$ cat config.mk
export PLATFORM = ihp-sg13g2
export DESIGN_NAME = scene_sequencer
export DESIGN_NICKNAME = d
export VERILOG_FILES = /design/src/rtl/scene_sequencer.sv
export SDC_FILE = /design/constraint.sdc
export NUM_CORES = 1
export LEC_CHECK = 0
export ABC_CLOCK_PERIOD_IN_PS = 2600
export BUFFER_PORTS_ARGS = -buffer_cell sg13g2_buf_2
export CAP_MARGIN = 15
export CORE_MARGIN = 22
export CORE_UTILIZATION = 40
export CTS_CLUSTER_SIZE = 4
export DETAILED_ROUTE_END_ITERATION = 7
export SYNTH_ARGS = -nofsm -noshare
export SYNTH_HDL_FRONTEND = slang
export SYNTH_SLANG_ARGS = --single-unit
$ cat constraint.sdc
create_clock -name clk -period 2.6 [get_ports clk]
set_input_delay 0.26 -clock clk [delete_from_list [all_inputs] [get_ports clk]]
set_output_delay 0.26 -clock clk [all_outputs]
set_load 0.005 [all_outputs]
$ cat src/rtl/scene_sequencer.sv
// scene_sequencer: frame-driven scene FSM producing background pattern select, solid colour and audio enable
module scene_sequencer #(
  parameter int FRAMES_PER_SCENE = 120,
  parameter int COLOR_STEP       = 8
) (
  input  logic       clk,
  input  logic       rst_n,
  input  logic       vsync,
  input  logic       pause,
  input  logic       skip,
  output logic [7:0] background_state,
  output logic [5:0] solid_color,
  output logic       audio_en
);
  typedef enum logic [1:0] {SOLID = 2'd0, BARS = 2'd1, CHECKER = 2'd2, SCROLL = 2'd3} state_t;
  localparam logic [7:0] FRAME_LAST = 8'(FRAMES_PER_SCENE - 1);
  localparam logic [7:0] STEP_LAST  = 8'(COLOR_STEP - 1);
  state_t     state, state_nxt;
  logic       vsync_q, skip_pending, skip_pending_nxt, act, adv, solid_tick, step_wrap;
  logic [7:0] frame_cnt, frame_nxt, step, step_nxt;
  logic [5:0] phase, phase_nxt, color_nxt;
  assign act              = vsync & ~vsync_q & ~pause;
  assign adv              = act & (skip_pending | skip | frame_cnt == FRAME_LAST);
  assign solid_tick       = act & state == SOLID;
  assign step_wrap        = step == STEP_LAST;
  assign background_state = {state, phase};
  // vsync_q resets high so a vsync already high at reset release is not a tick
  always_ff @(posedge clk or negedge rst_n) begin
    if (!rst_n) begin
      vsync_q      <= 1'b1;
      state        <= SOLID;
      frame_cnt    <= '0;
      phase        <= '0;
      step         <= '0;
      skip_pending <= 1'b0;
      solid_color  <= 6'h3F;
      audio_en     <= 1'b0;
    end else begin
      vsync_q      <= vsync;
      state        <= state_nxt;
      frame_cnt    <= frame_nxt;
      phase        <= phase_nxt;
      step         <= step_nxt;
      skip_pending <= skip_pending_nxt;
      solid_color  <= color_nxt;
      audio_en     <= state_nxt != SOLID;
    end
  end
  // one scene step per advance, whether from scene end or skip (never two)
  always_comb begin
    state_nxt = adv ? state_t'(state + 2'd1) : state;
  end
  // counters and colour; step clears when wrapping back into SOLID
  always_comb begin
    skip_pending_nxt = act ? 1'b0 : (skip_pending | skip);
    frame_nxt        = act ? (adv ? 8'd0 : frame_cnt + 8'd1) : frame_cnt;
    phase_nxt        = act ? (adv ? 6'd0 : phase + 6'd1) : phase;
    step_nxt         = (adv & state == SCROLL) ? 8'd0 : solid_tick ? (step_wrap ? 8'd0 : step + 8'd1) : step;
    color_nxt        = (solid_tick & step_wrap) ? solid_color + 6'd1 : solid_color;
  end
endmodule

# After elaboration in Yosys (flattened, before gate mapping)

Index checks and enable logic that the tools add are counted.

Add/subtract/negate cells: 5
Equality and inequality tests: 3
Multiplexer cells: 7
Bitwise gates (word level): 10
Reduce and logical (&&, ||, !) cells: 3

Operators with widths:

| cell                | count |
|---|---|
| $mux 8              | 4 |
| $add 8x1->8 const B | 2 |
| $add 6x1->6 const B | 2 |
| $eq 8x3->1 const B  | 1 |
| $eq 8x7->1 const B  | 1 |
| $and 1x1->1         | 6 |
| $mux 6              | 1 |
| $reduce_bool 2->1   | 2 |
| $add 2x1->2 const B | 1 |
| $eq 2x2->1 const B  | 1 |
| $logic_not 2->1     | 1 |
| $mux 2              | 1 |
| $not 1->1           | 2 |
| $or 1x1->1          | 2 |
| $mux 1              | 1 |

Bits in registers: 33
Input port bits: 5
Word-level logic and storage cells: 36

# Logic depth before layout (Yosys ltp)

Gate-level depths: netlist of the first run.

Depth in word-level cells: 6
Depth in mapped cells: 6
Gate-level depth less buffers: 4

# Worst setup path before layout of the first run

Ideal clock, no wire load.

Kind: input to register
Start point: input pause
End point: register solid_color[5]
Setup time: 129 ps
Arrival: 939 ps
Data required time: 2471 ps
Path slack: 1532 ps
Stages on the path: 5
Path buffers: 1
Cell sequence: nand3b_1 or4_1 buf_4 nor4_2 xnor2_1

Word-level cells in the longest chain between the ends: 4

Ends and longest elaborated chain:

| item                   | RTL line | text |
|---|---|---|
| start: declaration     | 9        | `input logic pause,` |
| $not 1->1              | 22       | `assign act = vsync & ~vsync_q & ~pause;` |
| $and 1x1->1            | 22       |  |
| $and 1x1->1            | 24       | `assign solid_tick = act & state == SOLID;` |
| $and 1x1->1            | 59       | `color_nxt = (solid_tick & step_wrap) ? solid_color + 6'd1 : solid_color;` |
| end signal: assignment | 45       | `solid_color <= color_nxt;` |
| end: declaration       | 12       | `output logic [5:0] solid_color,` |

Every way passes these cells.
A chain may end at the register's enable or synchronous reset.

# Final worst setup path of the first run

Start point: register frame_cnt[0]
End point: register state[0]

Word-level cells in the longest chain between the ends: 4

Ends and longest elaborated chain:

| item                     | RTL line | text |
|---|---|---|
| start: declaration       | 20       | `logic [7:0] frame_cnt, frame_nxt, step, step_nxt;` |
| start signal: assignment | 41       | `frame_cnt <= frame_nxt;` |
| $eq 8x7->1               | 23       | `assign adv = act & (skip_pending \| skip \| frame_cnt == FRAME_LAST);` |
| $or 1x1->1               | 23       |  |
| $and 1x1->1              | 23       |  |
| $mux 2                   | 51       | `state_nxt = adv ? state_t'(state + 2'd1) : state;` |
| via state_nxt[0]         | 18       | `state_t state, state_nxt;` |
| end signal: assignment   | 40       | `state <= state_nxt;` |
| end: declaration         | 18       |  |

The timed path passes the listed nets, and every way through them passes these cells.

==> impl_results.md, run 1 <==
* XOR/XNOR Fraction of Synth Area at 0.0893
* Post-synthesis sequential area ratio at 0.552
* Final ANT Viol Nets at 0
* Initial core utilization at 0.412
* Largest stage delay on the critical path at around 0.27 ns
* Worst hold slack at 0.157 ns
* Clock H-tree levels at 3
* Min-Delay Startpoint: vsync
* P&R area growth vs syn at 12.0%
* Fraction of layout cells with a size suffix above 1 at 0.160
* Die Height at 130 um
* TAP cells at 0
* Clock group share of total power at 0.233
* Final WL at between 4000 and 5000 um
* Largest family of logic cells by synthesized area: simple AND/OR/NAND/NOR gates
* Sw power at ~0.00021 W
* Number of diodes at 0
* Maximum clock rate at about 790 MHz
* Cell area after synthesis at 2930 um2
* Flop2flop setup slack at between 1 and 1.5 ns
* Slew Viols, Final at 0
* Register area at roughly 1600 um2
* Clock Tree Buf Depth at 2
* Clk pin slew, worst setup/hold paths at 0.04 ns
* Largest net degree at the start of global routing at 9
* Cell-internal power at 0.000922 W
* GRT Total Usage at 0.0438
* CP required at about 2.7 ns
* Core Rows at 22
* Die width at roughly 130 um
* Sw Share at 0.183
* First-pass GRT wire length at 7640 um
* Run status: completed
* Max-Slew Margin vs Limit at 0.878
* Post-synthesis mux area share at 0
* CP max stage cell: or4_1
* Hpwl dp at 3600 um
* Initial antenna violation count at 0
* Sequential Power Share at 0.683
* Final Cycle Share at 0.486
* Post-synth top cells: dfrbpq_1 (33), nor2_1 (20), xnor2_1 (18)
* CTS resizes at 0
* Fin. Hold Viols at 0
* Power per cell area at 344 nW/um2
* Crit start category: flip-flop
* Worst Hold Class: primary input to flip-flop
* GPL Wtd Cong at between 0.4 and 0.5
* Fin Setup TNS at 0 ns
* Hold Buf Count CTS at 0
* Combinational group share of total power at 0.084
* CTS tree: built
* Post-CTS Setup Bufs at 0
* Worst Skew at 0.00448 ns
* Minimum clock period at 1.26 ns
* Top cells by area, synth: dfrbpq_1 (55%), xnor2_1 (8.9%), nor2_1 (5.0%)
* Hold path depth at 2
* First-pass DRT Iterations at 4
* I/O pin count at 20
* Synth top area share at 0.552
* Max-cap viol count at 0
* Count leader, synth: dfrbpq_1
* Avg WL per Cell at 23.2 um
* GR Overflow Total at 0
* Unique cell type count in the Yosys netlist at 26
* Slew at the pin with the worst max-slew slack at 0.305 ns
* Core Area at 7110 um2
* Critical Path End Type: flip-flop
* Multi-input combinational cell area at between 1000 and 1500 um2
* Syn nets at 171
* Post-route DRC at 0
* Worst vdd ir at about 1200 uV
* Final WS setup at about 1.3 ns
* # setup viols final at 0
* Filler cell count at 427
* Routed vias/inst at 5.95
* Crit path arrival time at 1.36 ns
* Simple-gate area share of the yosys netlist at 0.228
* Pins over their fanout limit at 0
* Worst-Skew Late Latency at 0.23 ns
* Cell Chain, Critical Path: nand3_1 -> or4_1 -> a21oi_2 -> buf_1 -> xnor2_1
* Final Total Pwr at 0.00113 W
* Top FF cell, synth: dfrbpq_1
* RSZ-0062 raised after global routing: no
* Synth warn at 1
* Clk sink count at 33
* Via count at 1,225
* LEAKAGE at between 200 and 300 nW
* Root Buffer: buf_4
* Mapped Cells at 166
* R2r endpoint: state[0]
* Die area at 16,800 um2
* Compound-Gate Fraction of Synth Area at 0.0806
* Register-to-Register Path Depth at 5
* Vias in the first global route at roughly 1,300
* Synth Register Bits at 33
* Worst Setup Path Type: flip-flop to flip-flop
* Hold endpoint: vsync_q
* Cell taking the most area after synthesis: dfrbpq_1
* Syn Area/Cell at 17.6 um2
* # nets final at 206
* Worst-path maximum fanout at 6
* Reg2Reg Launch Point: frame_cnt[0]
* Port bufs at 19
* CTS Buf Count at 9
* Place WS at 1.22 ns
* DR iter-0 viols at 86
==> cell usage in the layout, fill, tap and decap left out, drive strengths merged <==
cell    count
a21o        2
a21oi      10
and2        3
buf        38
dfrbpq     33
inv        22
nand2       9
nand2b      1
nand3       7
nand3b      3
nand4       3
nor2       20
nor2b       1
nor3       11
nor4        7
o21ai      12
or2         2
or3         2
or4         2
xnor2      18
==> state kept, by name, summed over array words and instances (netlist names) <==
register,flops
step,8
skip_pending,1
state,2
phase,6
vsync_q,1
audio_en,1
solid_color,6
frame_cnt,8
==> power by group through the flow <==
stage          combinational, W  clock (W)  sequential [W]
3_3_place_gp          0.0000957          0        0.000780
3_5_place_dp          0.0000960          0        0.000781
5_1_grt                0.000107   0.000289        0.000775
4_1_cts               0.0000968   0.000268        0.000773
2_1_floorplan         0.0000531          0        0.000774
6_report              0.0000945   0.000263        0.000771
==> routing by layer <==
layer,part of all wire,global-route usage,wire [um]
Metal3,0.42,0.0631,1990
Metal4,0.015,0,71
Metal5,0,0,0
Metal2,0.57,0.119,2710
==> through the flow <==
stage                util  area [um2]  cells
global route        0.461        3280    206
CTS                 0.461        3280    206
global placement    0.437        3110    190
finish              0.461        3280    206
detailed placement  0.437        3110    190
floorplan               -        2930    166
==> cell type report <==
cell class	count	area share
inverters	15	0.0249
repair buffers	29	0.0748
flip-flops and latches	33	0.493
clock buffers	9	0.0399
multi-input cells	113	0.355
clock inverters	7	0.0116
==> worst max-delay path by stage <==
stage | startpoint | end | depth (start not counted)
global placement | pause | frame_cnt[7] | 7
CTS | frame_cnt[0] | state[0] | 5
global route | frame_cnt[0] | state[0] | 5
finish | frame_cnt[0] | state[0] | 5
floorplan | pause | solid_color[5] | 5
detailed placement | pause | frame_cnt[7] | 7
==> cells by family after synthesis <==
family	Yosys count
AND/OR/NAND/NOR	71
flip-flops	33
AO/OA/AOI/OAI	24
buffers and inverters	20
XOR/XNOR	18
==> worst max-delay path: cells and delay by family, from the launching register on <==
| kind | cells | cell delay, ns |
|---|---|---|
| AO/OA/AOI/OAI | 1 | 0.15 |
| flip-flops | 1 | 0.24 |
| AND/OR/NAND/NOR | 2 | 0.48 |
| XOR/XNOR | 1 | 0.11 |
| buffers and inverters | 1 | 0.17 |
Note: power is estimated with default switching activity, not from simulation.
==> run 2, diff against run 1 <==
--- a/config.mk
+++ b/config.mk
@@ -5,7 +5,7 @@
 export SDC_FILE = /design/constraint.sdc
 export NUM_CORES = 1
 export LEC_CHECK = 0
-export ABC_CLOCK_PERIOD_IN_PS = 2600
+export ABC_CLOCK_PERIOD_IN_PS = 1100
 export BUFFER_PORTS_ARGS = -buffer_cell sg13g2_buf_2
 export CAP_MARGIN = 15
 export CORE_MARGIN = 22
==> constraint.sdc (replaced) <==
create_clock -name clk -period 1.1 [get_ports clk]
set_input_delay 0.11 -clock clk [delete_from_list [all_inputs] [get_ports clk]]
set_output_delay 0.11 -clock clk [all_outputs]
set_load 0.005 [all_outputs]
==> run 2 against run 1 <==
  * Sequential power increased by 130%
  * Cell count grew 9.2%
  * Utilization is 3.5 points higher
  * Clock skew decreased by 0.0027 ns
  * Sequential share of layout area is 3.4 points lower
  * Global-route usage is essentially flat
  * Combinational power grew to 3.0 times the previous value
  * Hold slack lost 0.045 ns
  * Worst setup slack worse by 1.3 ns
  * Largest power group unchanged
  * Highest routed layer unchanged
==> impl_results.md, run 2 (same netlist as run 1, synthesis figures left out) <==
* Hpwl dp at 3610 um
* First-pass DRT Iterations at 4
* Top flop regs: frame_cnt: 8 flops, step: 8 flops
* Critical Path End Type: flip-flop
* Avg WL per Cell at around 22 um
* Clock Tree Buf Depth at 2
* P&R area growth vs syn at 20.6%
* Max-Slew Margin vs Limit at 0.897
* Crit start category: flip-flop
* Slew Viols, Final at 0
* Vias in the first global route at approximately 1,300
* Worst-Skew Late Latency at between 0.2 and 0.25 ns
* Initial core utilization at 0.412
* TAP cells at 0
* Run status: completed
* # nets final at 225
* Number of diodes at 0
* First-pass GRT wire length at 7780 um
* Post-route DRC at 0
* Final WL at 4980 um
* Metal2 WL at 2900 um
* Worst-path maximum fanout at 7
* I/O pin count at 20
* Via count at 1,280
* Routed vias/inst at 5.69
* CP required at 1.20 ns
* Clk pin slew, worst setup/hold paths at 0.04 ns
* Die Height at 130 um
* Final ANT Viol Nets at 0
* Multi-input combinational cell area at 1200 um2
* GRT Total Usage at 0.0437
* Final Cycle Share at 0.970
* WL Metal4 at 58 um
* Root Buffer: buf_4
* Slew at the pin with the worst max-slew slack at approximately 0.26 ns
* Maximum clock rate at 938 MHz
* Fin. Hold Viols at 0
* Worst Skew at 0.00181 ns
* Final Instance Count excl. Fillers at 225
* Die area at 16,800 um2
* Max-cap viol count at 0
* Power per cell area at around 770 nW/um2
* GR Overflow Total at 0
* CTS tree: built
* CTS Buf Count at 9
* Most common cell after layout, fill and taps aside: dfrbpq_1
* Worst vdd ir at 4540 uV
* Core Rows at 22
* Worst Hold Class: primary input to async pin
* Worst Setup Path Type: flip-flop to flip-flop
* Register area at 1620 um2
* Commonest non-fill, non-tap cells in the layout: dfrbpq_1 (31), inv_1 (22), buf_2 (21), buf_1 (21), nor2_1 (20)
* LEAKAGE at around 240 nW
* Metal3 WL at 2020 um
* RSZ-0062 raised after global routing: yes
* Placed Cells at between 150 and 200
* Minimum clock period at 1.07 ns
* Clock H-tree levels at 3
* Crit path arrival time at 1.17 ns
* Core Area at 7110 um2
* Largest net degree at the start of global routing at 9
* Highest routed layer: Metal4
* Clk sink count at 33
* Die width at 130 um
* Largest stage delay on the critical path at 0.22 ns
* GPL Wtd Cong at roughly 0.5
* Cell Chain, Critical Path: nand3b_1 -> buf_4 -> or4_1 -> buf_8 -> buf_2 -> nor3_2 -> xnor2_1
* DR iter-0 viols at 78
* Initial antenna violation count at 0
* Port bufs at 19
* Fin Setup TNS at 0 ns
* Pins over their fanout limit at 0
* Filler cell count at 424
* Fraction of layout cells with a size suffix above 1 at 0.204
* CP max stage cell: or4_1
* # setup viols final at 0
run 2: per-layer routing:
layer   up-vias  global-route usage
Metal1      698                   -
Metal2      568               0.113
Metal3       14              0.0677
Metal4        0                   0
Metal5        -                   0
run 2: final timing paths:
kind	start	endpoint	slack (ns)	cells after the start
setup / recovery	vsync_q	solid_color[4]	0.03	7
hold / removal	rst_n	step[1]	0.11	1
setup reg to reg	vsync_q	solid_color[4]	0.03	7
hold reg to reg	solid_color[2]	solid_color[2]	0.29	1
max in group asynchronous	rst_n	solid_color[0]	0.69	2
min in group clk	skip	frame_cnt[2]	0.18	3
run 2: layout make-up:
cell class | count | area share
Clock inverter | 7 | 0.0108
Inverter | 15 | 0.0231
Sequential cell | 33 | 0.459
Multi-Input combinational cell | 113 | 0.340
Timing Repair Buffer | 48 | 0.130
Clock buffer | 9 | 0.0370
run 2: critical path: cells and delay by family, from the launching register on:
family                    cells  cell delay, ns
DFF                           1            0.18
and+or+nand+nor               3            0.39
buffers and inverters         3            0.28
xor gates and xnor gates      1            0.10
run 2: through the flow:
stage	power [W]	util	setup WS (ns)	hold slack, ns	cell area [um2]
2_1_floorplan	0.00196	-	0.0978	0.161	2930
3_3_place_gp	0.00209	0.449	-0.00750	0.234	3190
3_5_place_dp	0.00210	0.449	-0.0725	0.238	3190
4_1_cts	0.00272	0.479	0.000827	0.112	3400
5_1_grt	0.00282	0.497	-0.0439	0.0993	3530
6_report	0.00271	0.497	0.0334	0.111	3530
run 2: where the power goes:
part           switching (W)  internal [W]
registers          0.0000403       0.00176
clock network       0.000305      0.000318
logic               0.000158      0.000125
run 2: what timing repair did:
action                                 in CTS  in global routing
endpoints found under the hold margin       1                  0
setup endpoints to repair                   7                 16
hold buffers                                1                  0
gates cloned                                0                  0
resized for setup                           2                  9
pin swaps                                   1                  8
setup buffers                               1                  8
==> run 3, diff against run 2 <==
--- a/config.mk
+++ b/config.mk
@@ -5,6 +5,7 @@
 export SDC_FILE = /design/constraint.sdc
 export NUM_CORES = 1
 export LEC_CHECK = 0
+export ABC_AREA = 1
 export ABC_CLOCK_PERIOD_IN_PS = 1100
 export BUFFER_PORTS_ARGS = -buffer_cell sg13g2_buf_2
 export CAP_MARGIN = 15
==> run 3 against run 2 <==
  * Global-route usage rose by 0.081 points
  * Maximum frequency grew 3.3%
  * Routed wire length is 1.6% lower
  * Largest cell class unchanged
  * Largest power group unchanged
==> impl_results.md, run 3 <==
* Run status: completed
* Top FF cell, synth: dfrbpq_1
* Slew Viols, Final at 0
* Cell area after synthesis at 2780 um2
* Maximum clock rate at roughly 970 MHz
* Initial core utilization at 0.422
* P&R area growth vs syn at 21.6%
* Final Cycle Share at 0.939
* First-pass GRT wire length at 7860 um
* Via count at between 1,000 and 1,500
* Synth Register Bits at 33
* Power per cell area at between 800 and 900 nW/um2
* Initial antenna violation count at 0
* Largest stage delay on the critical path at 0.21 ns
* Count leader, synth: dfrbpq_1
* Worst Skew at 0.00315 ns
* Crit start category: flip-flop
* CP max stage cell: dfrbpq_1
* Filler cell count at 397
* Port bufs at 19
* DR iter-0 viols at 38
* Syn nets at about 180
* Cell Chain, Critical Path: nand2_1 -> nor2b_2 -> nand3_1 -> nor3_2 -> xnor2_1 -> nor2_1
* Die area at 16,200 um2
* Slew at the pin with the worst max-slew slack at 0.237 ns
* CTS tree: built
* Number of diodes at 0
* First-pass DRT Iterations at 4
* Largest family of logic cells by synthesized area: simple AND/OR/NAND/NOR gates
* Worst Setup Path Type: flip-flop to flip-flop
* Post-route DRC at 0
* Final core occ at 0.513
* Root Buffer: buf_4
* GR Overflow Total at 0
* Clk sink count at 33
* Clock H-tree levels at 3
* Area post-placement at 3080 um2
* Pins over their fanout limit at 0
* Most common cell after layout, fill and taps aside: dfrbpq_1
* Simple-gate area share of the yosys netlist at 0.259
* TAP cells at 0
* Unique cell type count in the Yosys netlist at 19
* Syn Area/Cell at approximately 16 um2
* Final instance area at approximately 3400 um2
* I/O pin count at 20
* Clock Tree Buf Depth at 2
* Core Rows at 21
* Compound-Gate Fraction of Synth Area at 0.0613
* Synth warn at 1
* Clk pin slew, worst setup/hold paths at 0.04 ns
* CTS Buf Count at 9
* GRT Total Usage at 0.0446
* Final WL at 4900 um
* Max-cap viol count at 0
* Fraction of layout cells with a size suffix above 1 at 0.187
* LEAKAGE at approximately 210 nW
* Die Height at 127 um
* Hpwl dp at 3530 um
* Post-synth top cells: dfrbpq_1 (33), nor2_1 (25), nand2_1 (24)
* Max-Slew Margin vs Limit at 0.906
* Worst-path maximum fanout at 4
* Worst Hold Class: primary input to flip-flop
* Crit path arrival time at 1.14 ns
* Avg WL per Cell at ~21 um
* Post-synthesis sequential area ratio at 0.581
* Mapped Cells at 170
* Critical Path End Type: flip-flop
* Final Total Pwr at 0.00281 W
* Final ANT Viol Nets at 0
* GPL Wtd Cong at 0.491
* Post-synthesis mux area share at 0
* CP required at 1.21 ns
* XOR/XNOR Fraction of Synth Area at 0.0469
* Core Area at 6590 um2
* Die width at 127 um
* # setup viols final at 0
* Routed vias/inst at 5.44
* Synth top area share at 0.581
* Worst vdd ir at ~11,000 uV
* Fin. Hold Viols at 0
* Worst-Skew Late Latency at 0.22 ns
* Minimum clock period at between 1 and 1.5 ns
* Vias in the first global route at 1,301
* # nets final at roughly 240
* Top flop regs: frame_cnt: 8 flops, step: 8 flops
* Top cells by area, synth: dfrbpq_1 (58%), nor2_1 (6.5%), nand2_1 (6.3%)
* Commonest non-fill, non-tap cells in the layout: dfrbpq_1 (32), inv_1 (28), nor2_1 (24), buf_1 (24), nand2_1 (23)
* Cell taking the most area after synthesis: dfrbpq_1
* Largest net degree at the start of global routing at 9
-- run 3: cell count changes in the layout (fill, tap and decap cells not counted), sizes merged, moves of 3 or more --
cell | before | now
a21oi | 10 | 7
inv | 22 | 30
nand2 | 9 | 24
nor2 | 20 | 25
nor2b | 1 | 9
nor4 | 7 | 0
o21ai | 12 | 9
xnor2 | 18 | 9
-- run 3: path summary, 6_finish.rpt --
path / endpoint / cells past startpoint / slack (ns) / startpoint
worst max-delay path: step[6] / 6 / 0.07 / step[0]
worst min-delay path: skip_pending / 3 / 0.10 / skip
worst max register to register: step[6] / 6 / 0.07 / step[0]
worst min register to register: solid_color[2] / 1 / 0.28 / solid_color[2]
max in group asynchronous: frame_cnt[3] / 2 / 0.67 / rst_n
min in group asynchronous: frame_cnt[5] / 1 / 0.12 / rst_n
-- run 3: cell type report --
cell class | count | area [um2] | area share
Sequential cell | 33 | 1620 | 0.478
Inverter | 23 | 129 | 0.0381
Clock inverter | 7 | 38.1 | 0.0113
Multi-Input combinational cell | 113 | 1030 | 0.306
Clock buffer | 9 | 131 | 0.0386
Timing Repair Buffer | 50 | 434 | 0.128
-- run 3: report_power, final --
part | switching (W) | internal [W] | total (W)
logic | 0.000176 | 0.000140 | 0.000316
clock network | 0.000307 | 0.000319 | 0.000626
registers | 0.0000580 | 0.00181 | 0.00187
total | 0.000542 | 0.00227 | 0.00281
-- run 3: timing repair --
item	4_1_cts	5_1_grt
gates cloned	0	0
hold buffers	0	1
pin swaps	2	5
endpoints found under the hold margin	0	1
endpoints found under the setup margin	4	15
gates resized for setup	1	5
setup buffers	1	11
-- run 3: logic make-up after synthesis --
kind of cell | Yosys count
AND/OR/NAND/NOR | 86
buffers and inverters | 24
flip-flops | 33
XOR/XNOR | 9
AO/OA/AOI/OAI | 18
-- run 3: layer usage --
layer   vias to the layer above  routed length (um)  global-route usage
Metal5                        -                   0                   0
Metal4                        0                  52             0.00206
Metal2                      574                2980               0.121
Metal3                        8                1870              0.0633
Metal1                      697                   -                   -
-- run 3: worst max-delay path, delay by kind of cell (launching register included) --
family	cells	cell delay (ns)
and+or+nand+nor	5	0.58
DFF	1	0.21
xor gates and xnor gates	1	0.13
-- run 3: through the flow --
step,hold WS (ns),setup WS (ns),std cells,setup TNS (ns)
global route,0.0848,-0.0127,235,-0.0162
floorplan,0.166,0.140,170,0
finish,0.101,0.0671,235,0
global placement,0.240,0.0519,206,0
CTS,0.00194,0.0283,223,0
detailed placement,0.245,-0.00872,206,-0.00872
